--- src/rtl/alu_issue_ctrl.sv ---
// alu_issue_ctrl: execute-stage issue controller driving an external ALU.
// Decodes MIPS ops, registers ALU results into EX/MEM, resolves branches, traps.

module alu_issue_ctrl #(
    parameter int RETIRE_W = 32
) (
    input  logic                clk,
    input  logic                reset,
    input  logic                in_valid,
    output logic                in_ready,
    input  logic [5:0]          opcode,
    input  logic [5:0]          funct,
    input  logic [31:0]         rs_val,
    input  logic [31:0]         rt_val,
    input  logic [15:0]         imm,
    input  logic [4:0]          shamt_in,
    input  logic [4:0]          rt_idx,
    input  logic [4:0]          rd_idx,
    input  logic [31:0]         pc,
    output logic [2:0]          alu_ctrl,
    output logic [31:0]         alu_a,
    output logic [31:0]         alu_b,
    output logic [4:0]          alu_shamt,
    input  logic [31:0]         alu_r,
    input  logic                alu_cout,
    input  logic                alu_ovf,
    input  logic                alu_ze,
    output logic                out_valid,
    input  logic                out_ready,
    output logic [31:0]         out_result,
    output logic [4:0]          out_dst,
    output logic                out_we,
    output logic                branch_taken,
    output logic [31:0]         branch_target,
    output logic                exc_valid,
    output logic [4:0]          exc_code,
    output logic [31:0]         exc_pc,
    input  logic                exc_ack,
    output logic [RETIRE_W-1:0] retire_cnt
);

    localparam logic [5:0] OP_RTYPE = 6'h00;
    localparam logic [5:0] OP_BEQ   = 6'h04;
    localparam logic [5:0] OP_BNE   = 6'h05;
    localparam logic [5:0] OP_ADDI  = 6'h08;
    localparam logic [5:0] OP_ADDIU = 6'h09;
    localparam logic [5:0] OP_SLTI  = 6'h0A;
    localparam logic [5:0] OP_SLTIU = 6'h0B;
    localparam logic [5:0] OP_ANDI  = 6'h0C;
    localparam logic [5:0] OP_ORI   = 6'h0D;

    localparam logic [5:0] FN_SLL  = 6'h00;
    localparam logic [5:0] FN_ADD  = 6'h20;
    localparam logic [5:0] FN_ADDU = 6'h21;
    localparam logic [5:0] FN_SUB  = 6'h22;
    localparam logic [5:0] FN_SUBU = 6'h23;
    localparam logic [5:0] FN_AND  = 6'h24;
    localparam logic [5:0] FN_OR   = 6'h25;
    localparam logic [5:0] FN_SLT  = 6'h2A;
    localparam logic [5:0] FN_SLTU = 6'h2B;

    localparam logic [2:0] ALU_AND  = 3'd0;
    localparam logic [2:0] ALU_OR   = 3'd1;
    localparam logic [2:0] ALU_ADD  = 3'd2;
    localparam logic [2:0] ALU_SLT  = 3'd3;
    localparam logic [2:0] ALU_ADDU = 3'd4;
    localparam logic [2:0] ALU_SLL  = 3'd5;
    localparam logic [2:0] ALU_SUB  = 3'd6;
    localparam logic [2:0] ALU_SLTU = 3'd7;

    localparam logic [4:0] EXC_ILLEGAL = 5'd10;
    localparam logic [4:0] EXC_OVF     = 5'd12;

    typedef enum logic [0:0] {
        RUN  = 1'b0,
        TRAP = 1'b1
    } state_t;

    state_t state;
    state_t state_next;

    logic [31:0] imm_sext;
    logic [31:0] imm_zext;
    logic [4:0]  dec_dst;
    logic        dec_branch;
    logic        dec_bne;
    logic        dec_ovf_chk;
    logic        dec_illegal;

    logic        accept;
    logic        out_fire;
    logic        slot_free;
    logic        trap_hit;
    logic        issue_ok;
    logic        take;
    logic [31:0] target;
    logic [4:0]  trap_code;

    // The carry flag has no consumer in this stage.
    logic        unused_cout;
    assign unused_cout = alu_cout;

    assign imm_sext = {{16{imm[15]}}, imm};
    assign imm_zext = {16'h0000, imm};

    // Combinational decode of the presented instruction into ALU controls.
    always_comb begin
        alu_ctrl    = ALU_AND;
        alu_a       = rs_val;
        alu_b       = rt_val;
        alu_shamt   = 5'd0;
        dec_dst     = 5'd0;
        dec_branch  = 1'b0;
        dec_bne     = 1'b0;
        dec_ovf_chk = 1'b0;
        dec_illegal = 1'b0;
        case (opcode)
            OP_RTYPE: begin
                dec_dst = rd_idx;
                case (funct)
                    FN_ADD: begin
                        alu_ctrl    = ALU_ADD;
                        dec_ovf_chk = 1'b1;
                    end
                    FN_ADDU: alu_ctrl = ALU_ADDU;
                    FN_SUB: begin
                        alu_ctrl    = ALU_SUB;
                        dec_ovf_chk = 1'b1;
                    end
                    FN_SUBU: alu_ctrl = ALU_SUB;
                    FN_AND:  alu_ctrl = ALU_AND;
                    FN_OR:   alu_ctrl = ALU_OR;
                    FN_SLT:  alu_ctrl = ALU_SLT;
                    FN_SLTU: alu_ctrl = ALU_SLTU;
                    FN_SLL: begin
                        alu_ctrl  = ALU_SLL;
                        alu_a     = rt_val;
                        alu_b     = 32'd0;
                        alu_shamt = shamt_in;
                    end
                    default: dec_illegal = 1'b1;
                endcase
            end
            OP_ADDI: begin
                alu_ctrl    = ALU_ADD;
                alu_b       = imm_sext;
                dec_dst     = rt_idx;
                dec_ovf_chk = 1'b1;
            end
            OP_ADDIU: begin
                alu_ctrl = ALU_ADDU;
                alu_b    = imm_sext;
                dec_dst  = rt_idx;
            end
            OP_SLTI: begin
                alu_ctrl = ALU_SLT;
                alu_b    = imm_sext;
                dec_dst  = rt_idx;
            end
            OP_SLTIU: begin
                alu_ctrl = ALU_SLTU;
                alu_b    = imm_sext;
                dec_dst  = rt_idx;
            end
            OP_ANDI: begin
                alu_ctrl = ALU_AND;
                alu_b    = imm_zext;
                dec_dst  = rt_idx;
            end
            OP_ORI: begin
                alu_ctrl = ALU_OR;
                alu_b    = imm_zext;
                dec_dst  = rt_idx;
            end
            OP_BEQ: begin
                alu_ctrl   = ALU_SUB;
                dec_branch = 1'b1;
            end
            OP_BNE: begin
                alu_ctrl   = ALU_SUB;
                dec_branch = 1'b1;
                dec_bne    = 1'b1;
            end
            default: dec_illegal = 1'b1;
        endcase
    end

    assign out_fire  = out_valid && out_ready;
    assign slot_free = !out_valid || out_ready;
    assign in_ready  = (state == RUN) && slot_free;
    assign accept    = in_valid && in_ready;

    assign trap_hit  = accept
                     && (dec_illegal || (dec_ovf_chk && alu_ovf));
    assign issue_ok  = accept && !trap_hit;
    assign trap_code = dec_illegal ? EXC_ILLEGAL : EXC_OVF;

    assign take   = dec_branch && (dec_bne ? !alu_ze : alu_ze);
    assign target = pc + 32'd4 + {imm_sext[29:0], 2'b00};

    // Run/trap state register.
    always_ff @(posedge clk) begin
        if (reset) begin
            state <= RUN;
        end else begin
            state <= state_next;
        end
    end

    // Next-state: enter TRAP on a faulting accept, leave on acknowledge.
    always_comb begin
        state_next = state;
        case (state)
            RUN: begin
                if (trap_hit) begin
                    state_next = TRAP;
                end
            end
            TRAP: begin
                if (exc_ack) begin
                    state_next = RUN;
                end
            end
            default: state_next = RUN;
        endcase
    end

    // EX/MEM entry: loads when the slot is free, holds during a stall.
    always_ff @(posedge clk) begin
        if (reset) begin
            out_valid     <= 1'b0;
            out_result    <= 32'd0;
            out_dst       <= 5'd0;
            out_we        <= 1'b0;
            branch_taken  <= 1'b0;
            branch_target <= 32'd0;
        end else if (slot_free) begin
            out_valid <= issue_ok;
            if (issue_ok) begin
                out_result    <= alu_r;
                out_dst       <= dec_dst;
                out_we        <= !dec_branch && (dec_dst != 5'd0);
                branch_taken  <= take;
                branch_target <= target;
            end else begin
                out_we       <= 1'b0;
                branch_taken <= 1'b0;
            end
        end
    end

    // Exception record: captured on trap, cleared by acknowledge.
    always_ff @(posedge clk) begin
        if (reset) begin
            exc_valid <= 1'b0;
            exc_code  <= 5'd0;
            exc_pc    <= 32'd0;
        end else if (trap_hit) begin
            exc_valid <= 1'b1;
            exc_code  <= trap_code;
            exc_pc    <= pc;
        end else if ((state == TRAP) && exc_ack) begin
            exc_valid <= 1'b0;
        end
    end

    // Count completed output handshakes, wrapping naturally.
    always_ff @(posedge clk) begin
        if (reset) begin
            retire_cnt <= '0;
        end else if (out_fire) begin
            retire_cnt <= retire_cnt + RETIRE_W'(1);
        end
    end

endmodule

--- config.mk ---
export PLATFORM = ihp-sg13g2
export DESIGN_NAME = alu_issue_ctrl
export DESIGN_NICKNAME = d
export VERILOG_FILES = /design/src/rtl/alu_issue_ctrl.sv
export SDC_FILE = /design/constraint.sdc
export NUM_CORES = 1
export LEC_CHECK = 0
export ABC_AREA = 1
export BUFFER_PORTS_ARGS = -buffer_cell sg13g2_buf_2
export CAP_MARGIN = 25
export CORE_ASPECT_RATIO = 0.8
export CORE_MARGIN = 24
export CORE_UTILIZATION = 54
export DETAILED_ROUTE_END_ITERATION = 6
export HOLD_SLACK_MARGIN = 0.06
export PLACE_DENSITY_LB_ADDON = 0.05
export SYNTH_ARGS = -nofsm -noshare
export SYNTH_HDL_FRONTEND = slang
export SYNTH_SLANG_ARGS = --single-unit
--- constraint.sdc ---
create_clock -name clk -period 5.73 [get_ports clk]
set_input_delay 1.146 -clock clk [delete_from_list [all_inputs] [get_ports clk]]
set_output_delay 1.146 -clock clk [all_outputs]
set_load 0.01 [all_outputs]
# Word level (Yosys, flattened, before mapping)
# Cells that the tools add are included.
# totals
word_cells,83
in_bits,179
register_bits,143
output_inout_bits,215
# op_classes
reduce_logical,28
eq_ne,16
muxes,24
n_bitwise,1
addsub,3
# ops
operator,n
32-bit two-way mux,3
32-bit one-hot mux with 3 select lines,1
"6-bit == test, second input constant",8
3-bit one-hot mux with 7 select lines,2
"6-bit by 4-bit == test with 1-bit output, second input constant",6
"32-bit by 1-bit adder with 32-bit output, second input constant",1
"32-bit by 3-bit adder with 32-bit output, second input constant",1
32-bit adder,1
"6-bit by 3-bit == test with 1-bit output, second input constant",2
6-bit zero test,2
1-bit two-way mux,11
5-bit two-way mux,2
5-bit one-hot mux with 2 select lines,1
1-bit logical AND,9
9-bit OR reduction,1
2-bit OR reduction,4
8-bit OR reduction,1
1-bit one-hot mux with 2 select lines,3
6-bit OR reduction,1
5-bit nonzero test,1
1-bit zero test,4
4-bit OR reduction,1
3-bit two-way mux,1
1-bit logical OR,2
3 further kinds,3

# Logic depth before layout (Yosys ltp)
# Gate-level depths: netlist of the first run.
# logic_depth
word_depth,10
ltp_mapped,33
mapped_depth_nobuf,33

# Least setup slack after synthesis of the first run
# OpenSTA, ideal clock, no wires.
# synth_timing
kind,in2out
start,in opcode[4]
end,out alu_a[26]
arrival_time_ps,2204
path_stages,10
required_ps,4584
path_buffers,3
setup_slack_ps,2380
cell_sequence,nor2_1 -> nand2_1 -> nor3_1 -> nand2_1 -> inv_1 -> nand2_1 -> buf_1 -> buf_1 -> buf_1 -> o21ai_1
# synth_via
elab_chain_len,2
# synth_lines
item,line_no,rtl
from (decl),11,"input logic [5:0] opcode,"
6-bit zero test,117,case (opcode)
32-bit two-way mux,117,
to (decl),21,"output logic [31:0] alu_a,"
# Every way passes these cells.

# Worst setup path in the final report of the first run
# layout_timing
start,in opcode[4]
end,out alu_b[27]
# layout_via
elab_chain_len,3
elab_cells_between_ends,10
classes_between,eq/ne: 6; mux: 1; reduce/logical: 3
# layout_lines
item,line_no,rtl
6-bit by 4-bit == test with 1-bit output,117,
4-bit OR reduction (no line) / 2-bit OR reduction (equally long branches),--,
32-bit one-hot mux with 3 select lines *,117,
to (decl),22,"output logic [31:0] alu_b,"
# Every way passes the cells marked *; elsewhere a longest branch is shown, timed or not.

==> impl_metrics.py, run 1 <==
metrics = {
    "detailed_routing": {
        "dr.first_iter.drc_count": 529,
        "vias": 8740,
        "wl_mm": 44.8,
        "wl_metal2_mm": 22.8,
        "wl_metal4_mm": 1.19,
        "first_pass_iters": 5,
        "via_per_inst": 5.27,
        "postRouteAntennaNets": 0,
        "drc": 0,
        "wl_metal3_mm": 20.8,
        "wl_per_cell_um": 27.0,
    },
    "place": {
        "dpl_cell_area_mm2": 0.0193,
        "gp_congestion": 0.699,
        "numPortBuffers": 390,
        "hpwl_mm": 37.6,
    },
    "sta": {
        "layout_min_cycle_time_ns": 3.94,
        "hold_ws_ns": 0.283,
        "setup_viol": 0,
        "setup-tns-final_ns": 0,
        "period_share": 0.688,
        "clock.fmax_mhz": 253,
        "tightest_slew_ns": 0.457,
        "final_max_slew_viol_count": 0,
        "finalHoldViolations": 0,
        "rsz0062_at_grt": "no",
        "drv_fanout": 1,
        "relSlewSlack": 0.818,
        "skew_ns": 0.0161,
    },
    "global_route": {
        "grt_pass1_vias": 9027,
        "grt_pass1_wl_mm": 65.5,
        "antenna_found_initial": 0,
        "grt_max_degree": 17,
        "track_usage": 0.128,
        "overflow": 0,
    },
    "min_path": {
        "whs_path_depth": 2,
        "worst_hold_path.endpoint": "exc_pc[27]",
        "hold_class": "reg -> reg",
        "hp-start": "exc_pc[27]",
    },
    "clocking": {
        "cts_htree_levels": 5,
        "clk_latency_ns": 0.37,
        "tritoncts": "built",
        "hold_buffers": 0,
        "clk_pin_slew_ns": 0.02,
        "cts_setup_buffers": 0,
        "cts.sink_count": 141,
        "cts-buffers-inserted": 49,
        "cts_resized": 0,
        "clockRootBuffer": "buf_8",
        "clockBufferDepth": 3,
    },
    "run_status": {
        "violations": "fanout limit",
        "status": "finished, violations left",
    },
    "yosys": {
        "yosysUniqueCellTypes": 26,
        "yosysWarnings": 1,
        "avgSynthCellArea_um2": 13.9,
        "synth.cell_area_mm2": 0.0147,
        "ys_seq_area_frac": 0.471,
        "ys_seq_elements": 141,
        "syn_inst": 1052,
    },
    "die": {
        "die_y_um": 195,
        "start_util": 0.555,
        "die_width_um": 232,
        "n_tap_cell": 0,
        "pin_count": 394,
        "core_area_mm2": 0.0264,
        "num_rows": 38,
        "dieArea_mm2": 0.0454,
    },
    "critical_path": {
        "r2r_cells": 32,
        "critPathTopFamily": "simple AND/OR/NAND/NOR gates",
        "cpMaxStageDelayCell": "buf_1",
        "r2r_end": "retire_cnt[31]",
        "crit_required_ns": 4.58,
        "worst-path-buf-inv": 5,
        "cp-start-kind": "primary input",
        "arrival_ns": 2.80,
        "worst-r2r-setup-slack_ns": 2.78,
        "worst_r2r_startpoint": "retire_cnt[1]",
        "critPathMaxStageDelay_ns": 0.22,
        "critical_path_class": "in -> out",
        "end_kind": "output port",
        "crit_path_cell_trace": "buf_2, nor2_1, nand2_1, nor3_1, nand2_1, inv_1, nand2_1, nand2_1, buf_1, buf_1, o21ai_1, buf_2",
        "cpMostUsedCell": "nand2_1",
        "crit_fanout": 8,
    },
    "layout": {
        "seqCellArea_mm2": 0.00691,
        "drive_gt1_frac": 0.283,
        "post-route-util": 0.790,
        "nets": 1825,
        "fillers": 1146,
        "multi_input_area_mm2": 0.00650,
        "diodes": 0,
        "final_cell_mix": "390 x buf_2, 186 x o21ai_1, 158 x inv_1",
        "fin_area_mm2": 0.0209,
        "final_common_cell": "buf_2",
        "area_growth_pct": 42.4,
    },
    "power": {
        "leakagePower_nw": 496,
        "p_total_mw": 2.93,
        "power_density_mw_per_mm2": 140,
        "worst_ir_drop_vdd_v": 0.00248,
    },
    "flow_run": {
        "drv_cap": 0,
    },
}
==> power by group <==
part / internal (mW) / switching (mW) / total [mW]
clock: 0.833 / 0.361 / 1.19
combinational: 0.135 / 0.192 / 0.327
sequential: 1.39 / 0.0157 / 1.41
total: 2.36 / 0.568 / 2.93
==> per-layer routing <==
layer,GRT usage,part of all wire,up-vias
Metal3,0.214,0.46,210
Metal2,0.303,0.51,3959
Metal4,0.00200,0.026,4
Metal5,0.0000758,0.000067,-
Metal1,-,-,4567
==> how the worst max path moves through the flow <==
stage | endpoint | start | depth (start not counted)
finish | alu_b[27] | opcode[4] | 12
global route | alu_b[21] | opcode[4] | 12
floorplan | alu_a[26] | opcode[4] | 10
detailed placement | alu_b[27] | opcode[4] | 12
CTS | alu_b[27] | opcode[4] | 12
global placement | alu_b[31] | opcode[4] | 12
==> registers in the layout, indices dropped and copies added (netlist names), 3 cells and up <==
signal	cells
retire_cnt	32
exc_code	3
branch_target	32
exc_pc	32
out_result	32
out_dst	5
==> cells in the mapped netlist <==
| cell type | number | share of area |
|---|---|---|
| a21o_1 | 2 | 0.0017 |
| a21oi_1 | 118 | 0.073 |
| a22oi_1 | 9 | 0.0067 |
| and2_1 | 8 | 0.0050 |
| buf_1 | 58 | 0.029 |
| buf_8 | 1 | 0.0016 |
| dfrbpq_1 | 141 | 0.47 |
| inv_1 | 145 | 0.054 |
| nand2_1 | 132 | 0.065 |
| nand2_2 | 15 | 0.011 |
| nand2b_1 | 4 | 0.0025 |
| nand3_1 | 12 | 0.0074 |
| nand3b_1 | 1 | 0.00087 |
| nand4_1 | 3 | 0.0022 |
| nor2_1 | 79 | 0.039 |
| nor2_2 | 1 | 0.00074 |
| nor2b_1 | 11 | 0.0068 |
| nor2b_2 | 14 | 0.012 |
| nor3_1 | 39 | 0.024 |
| nor4_1 | 2 | 0.0015 |
| o21ai_1 | 186 | 0.12 |
| or2_1 | 1 | 0.00062 |
| tiehi | 1 | 0.00050 |
| tielo | 1 | 0.00050 |
| xnor2_1 | 34 | 0.034 |
| xor2_1 | 34 | 0.034 |
==> worst reg2reg max path, delay by kind of cell (launching register included) <==
family / cells / stage delay [ns]
AOI/OAI and AO/OA: 2 / 0.13
and+or+nand+nor: 30 / 2.48
DFF: 1 / 0.21
==> stage by stage <==
step           setup slack [ns]  std cells
2_1_floorplan              2.38       1193
3_3_place_gp               1.88       1595
3_5_place_dp               1.84       1595
4_1_cts                    1.84       1657
5_1_grt                    1.61       1657
6_report                   1.79       1657
==> area by class of cell <==
cell class / instances / area share
sequential: 141 / 0.331
clock buffer: 49 / 0.0721
clock inverter: 13 / 0.00339
multi-input combinational: 705 / 0.312
timing repair buffer: 461 / 0.194
tie: 143 / 0.0497
inverter: 145 / 0.0378
==> cell families (layout without fill, tap and decap cells) <==
kind of cell	Yosys count	in the layout	share of synthesized area
other	2	143	0.000990
XOR/XNOR	68	68	0.0674
flip-flops	141	141	0.471
buffers and inverters	204	668	0.0842
AND/OR/NAND/NOR	322	322	0.180
AO/OA/AOI/OAI	315	315	0.197
Power figures use the tool's default switching activity.
==> run 2: changes to the inputs <==
CORE_UTILIZATION = 45   (was 54)
clock period = 3.6 ns   (was 5.73 ns; I/O delays follow)
==> impl_metrics.py, run 2 (synthesis results as in run 1) <==
metrics = {
    "place": {
        "numPortBuffers": 390,
        "gp_congestion": 0.692,
        "hpwl_mm": 37.3,
        "dpl.cell_count": 1605,
        "dpl_cell_area_mm2": 0.0194,
        "pre_cts_slack_ns": 0.326,
    },
    "clocking": {
        "clockRootBuffer": "buf_8",
        "clockBufferDepth": 3,
        "cts-buffers-inserted": 49,
        "cts_resized": 0,
        "clk_latency_ns": 0.36,
        "cts.sink_count": 141,
        "hold_buffers": 0,
        "clk_pin_slew_ns": 0.02,
        "cts_setup_buffers": 0,
        "cts_htree_levels": 5,
        "tritoncts": "built",
    },
    "sta": {
        "period_share": 0.830,
        "setup_viol": 0,
        "clock.fmax_mhz": 335,
        "finalHoldViolations": 0,
        "finalWorstSetupSlack_ns": 0.613,
        "tightest_slew_ns": 0.235,
        "skew_ns": 0.00804,
        "setup-tns-final_ns": 0,
        "final_max_slew_viol_count": 0,
        "relSlewSlack": 0.906,
        "drv_fanout": 1,
        "rsz0062_at_grt": "no",
        "layout_min_cycle_time_ns": 2.99,
    },
    "die": {
        "die_y_um": 209,
        "die_width_um": 250,
        "start_util": 0.458,
        "dieArea_mm2": 0.0523,
        "n_tap_cell": 0,
        "core_area_mm2": 0.0320,
        "num_rows": 42,
        "pin_count": 394,
    },
    "detailed_routing": {
        "vias": 8495,
        "first_pass_iters": 4,
        "dr.first_iter.drc_count": 396,
        "postRouteAntennaNets": 0,
        "wl_metal4_um": 654,
        "wl_per_cell_um": 26.2,
        "drc": 0,
        "wl_metal2_mm": 21.7,
        "wl_mm": 43.6,
        "wl_metal3_mm": 21.2,
        "via_per_inst": 5.10,
    },
    "global_route": {
        "grt_pass1_wl_mm": 63.0,
        "track_usage": 0.107,
        "overflow": 0,
        "grt_max_degree": 17,
        "antenna_found_initial": 0,
        "grt_pass1_vias": 8909,
    },
    "critical_path": {
        "cp-start-kind": "primary input",
        "crit_path_cell_trace": "buf_2, nor2_1, nand2_1, nor3_1, nand2_1, inv_1, nand2_1, buf_1, buf_1, buf_1, o21ai_1, buf_2",
        "critPathTopFamily": "buffers and inverters",
        "crit_fanout": 8,
        "worst-r2r-setup-slack_ns": 0.78,
        "cpMaxStageDelayCell": "nand2_1",
        "critPathMaxStageDelay_ns": 0.18,
        "worst-path-buf-inv": 6,
        "arrival_ns": 2.27,
        "critical_path_class": "in -> out",
        "end_kind": "output port",
        "crit_required_ns": 2.88,
    },
    "layout": {
        "nets": 1835,
        "fin_area_mm2": 0.0209,
        "area_growth_pct": 42.9,
        "final_cell_mix": "391 x buf_2, 186 x o21ai_1, 158 x inv_1",
        "post-route-util": 0.654,
        "final_common_cell": "buf_2",
        "drive_gt1_frac": 0.283,
        "fillers": 1697,
        "fin_cells": 1667,
        "diodes": 0,
    },
    "run_status": {
        "violations": "fanout limit",
        "status": "finished, violations left",
    },
    "power": {
        "leakagePower_nw": 821,
        "worst_ir_drop_vdd_v": 0.00670,
        "power_density_mw_per_mm2": 222,
    },
    "flow_run": {
        "drv_cap": 0,
    },
    "min_path": {
        "hold_class": "reg -> reg",
    },
}
run 2: routing by layer:
layer | vias up | global-route usage | part of all wire
Metal4 | 0 | 0 | 0.015
Metal2 | 3809 | 0.240 | 0.50
Metal1 | 4589 | - | -
Metal3 | 97 | 0.191 | 0.49
Metal5 | - | 0 | 0
run 2: stage by stage:
stage | hold WS [ns] | total power, mW
2_1_floorplan | 0.291 | 2.52
3_3_place_gp | 0.274 | 2.76
3_5_place_dp | 0.279 | 2.77
4_1_cts | 0.286 | 4.67
5_1_grt | 0.301 | 4.81
6_report | 0.286 | 4.65
run 2: worst register-to-register path, delay by kind of cell, from the launching register on:
kind / cells / stage delay, ns
and+or+nand+nor: 30 / 2.37
DFF: 1 / 0.21
AOI/OAI and AO/OA: 2 / 0.14
run 2: layout make-up:
cell class              instances  area, um2  area share
multi-input cells             705       6500       0.310
inverters                     145        789      0.0377
flip-flops and latches        141       6910       0.330
repair buffers                471       4140       0.197
clock inverters                13       70.8     0.00338
tie cells                     143       1040      0.0496
clock buffers                  49       1500      0.0718
run 2: worst paths after layout:
path / from / to / cells after the start
max: opcode[4] / alu_a[8] / 12
min: exc_pc[4] / exc_pc[4] / 2
max reg2reg: retire_cnt[2] / retire_cnt[31] / 32
min reg2reg: exc_pc[4] / exc_pc[4] / 2
run 2: power by group:
part	switching, mW	total (mW)	internal, mW
combinational	0.301	0.518	0.217
sequential	0.0241	2.24	2.21
clock	0.570	1.90	1.33
total	0.895	4.65	3.76
==> run 3: changes to the inputs <==
ABC_AREA = 0   (was 1)
CORE_UTILIZATION = 47   (was 45)
clock period = 2.7 ns   (was 3.6 ns; I/O delays follow)
==> impl_metrics.py, run 3 <==
metrics = {
    "run_status": {
        "status": "finished, violations left",
        "violations": "fanout limit",
    },
    "die": {
        "n_tap_cell": 0,
        "start_util": 0.487,
        "dieArea_mm2": 0.0559,
        "num_rows": 43,
        "pin_count": 394,
        "die_width_um": 258,
        "die_y_um": 216,
        "core_area_mm2": 0.0342,
    },
    "critical_path": {
        "r2r_end": "retire_cnt[31]",
        "r2r_cells": 9,
        "worst_r2r_startpoint": "out_valid",
        "arrival_ns": 1.92,
        "critical_path_class": "in -> out",
        "crit_required_ns": 2.16,
        "worst-r2r-setup-slack_ns": 0.62,
        "end_kind": "output port",
        "setup.worst_path.start": "opcode[3]",
        "cp-start-kind": "primary input",
        "crit_fanout": 8,
    },
    "sta": {
        "skew_ns": 0.0106,
        "finalHoldViolations": 0,
        "setup_viol": 0,
        "layout_min_cycle_time_ns": 2.46,
        "finalWorstSetupSlack_ns": 0.241,
        "drv_fanout": 1,
        "final_max_slew_viol_count": 0,
        "period_share": 0.911,
        "setup-tns-final_ns": 0,
        "clock.fmax_mhz": 407,
        "rsz0062_at_grt": "no",
        "tightest_slew_ns": 0.572,
        "relSlewSlack": 0.772,
        "hold_ws_ns": 0.291,
    },
    "yosys": {
        "synth_ff_type": "dfrbpq_1",
        "synth-compound-area-share": 0.144,
        "ys_seq_elements": 141,
        "ys_top_cells_by_area": "dfrbpq_1 42%, nand2_1 9.2%, a21oi_1 5.9%",
        "syn_inst": 1152,
        "synth_top_area_frac": 0.415,
        "yosysWarnings": 1,
        "synth.area.mux_share": 0.0469,
        "ys_seq_area_frac": 0.415,
        "yosys.area_share.simple": 0.264,
        "synth.most_common_cell": "nand2_1",
        "synth_comb_area_leader": "simple AND/OR/NAND/NOR gates",
        "synth.cell_area_mm2": 0.0166,
        "synth-xor-area-share": 0.0637,
        "synth_common_cells": "210 x nand2_1, 141 x dfrbpq_1, 108 x a21oi_1",
        "synth_largest_area_cell": "dfrbpq_1",
        "yosysUniqueCellTypes": 36,
        "avgSynthCellArea_um2": 14.4,
    },
    "detailed_routing": {
        "vias": 9601,
        "postRouteAntennaNets": 0,
        "via_per_inst": 5.52,
        "wl_mm": 50.6,
        "first_pass_iters": 5,
        "wl_per_cell_um": 29.1,
        "dr.first_iter.drc_count": 528,
        "drc": 0,
    },
    "global_route": {
        "track_usage": 0.114,
        "antenna_found_initial": 0,
        "grt_pass1_vias": 9925,
        "overflow": 0,
        "grt_max_degree": 17,
        "grt_pass1_wl_mm": 72.7,
    },
    "flow_run": {
        "drv_cap": 0,
    },
    "layout": {
        "nets": 1907,
        "diodes": 0,
        "final_common_cell": "buf_2",
        "fin_area_mm2": 0.0226,
        "final_cell_mix": "392 x buf_2, 210 x nand2_1, 141 x dfrbpq_1, 141 x tiehi, 108 x a21oi_1",
        "fin_cells": 1739,
        "drive_gt1_frac": 0.259,
        "post-route-util": 0.662,
        "area_growth_pct": 36.0,
    },
    "place": {
        "gp_congestion": 0.680,
        "numPortBuffers": 390,
        "pre_cts_slack_ns": 0.203,
        "hpwl_mm": 42.9,
        "dpl_cell_area_mm2": 0.0211,
        "dpl.cell_count": 1677,
    },
    "clocking": {
        "cts_htree_levels": 5,
        "tritoncts": "built",
        "cts_resized": 0,
        "clk_pin_slew_ns": 0.03,
        "clockRootBuffer": "buf_8",
        "clockBufferDepth": 3,
        "cts_setup_buffers": 0,
        "hold_buffers": 0,
        "cts-buffers-inserted": 49,
        "clk_latency_ns": 0.37,
        "cts.sink_count": 141,
    },
    "min_path": {
        "hp-start": "branch_target[16]",
        "whs_path_depth": 2,
        "hold_class": "reg -> reg",
        "worst_hold_path.endpoint": "branch_target[16]",
    },
    "power": {
        "worst_ir_drop_vdd_v": 0.0141,
        "power_density_mw_per_mm2": 272,
        "leakagePower_nw": 847,
        "p_total_mw": 6.16,
    },
}
run 3: changes by cell type after synthesis, moves of 29 or more:
cell | previous run | this run
a21o_1 | 2 | 31
inv_1 | 145 | 37
mux2_1 | 0 | 43
nand2_1 | 132 | 210
nand3_1 | 12 | 59
o21ai_1 | 186 | 64
run 3: how the worst max path moves through the flow:
stage / endpoint / slack [ns] / depth (start not counted)
after floorplan: retire_cnt[31] / 0.43 / 12
after global placement: retire_cnt[31] / 0.25 / 10
after detailed placement: out_result[8] / 0.20 / 11
after CTS: alu_b[17] / 0.28 / 9
after global routing: alu_b[24] / 0.14 / 9
final: alu_b[17] / 0.24 / 9
run 3: area by class of cell:
type / count / area, um2
timing repair buffer: 487 / 4290
multi-input combinational: 869 / 8620
sequential: 141 / 6910
inverter: 37 / 201
clock buffer: 49 / 1500
fill: 1830 / 11500
tie: 143 / 1040
clock inverter: 13 / 70.8
run 3: routing by layer:
layer,GRT usage,vias to the layer above,wire (um)
Metal1,-,5030,-
Metal2,0.253,4395,24400
Metal3,0.202,164,24700
Metal4,0.00342,12,1140
Metal5,0.00237,-,343
run 3: power by group:
| group | switching (mW) | internal [mW] |
|---|---|---|
| sequential | 0.0203 | 2.91 |
| combinational | 0.397 | 0.283 |
| clock | 0.777 | 1.77 |
run 3: cell families (layout without fill, tap and decap cells):
group                  after synthesis  after routing
AO/OA/AOI/OAI                      239            239
XOR/XNOR                            73             73
buffers and inverters              140            586
flip-flops                         141            141
multiplexers                        43             43
other                                2            143
AND/OR/NAND/NOR                    514            514
run 3: critical path: stages:
cell	delay, ns
buf_2	0.08
nor3_1	0.18
and2_1	0.21
and2_1	0.16
buf_1	0.15
a21oi_1	0.17
buf_1	0.18
a21o_1	0.15
buf_2	0.10
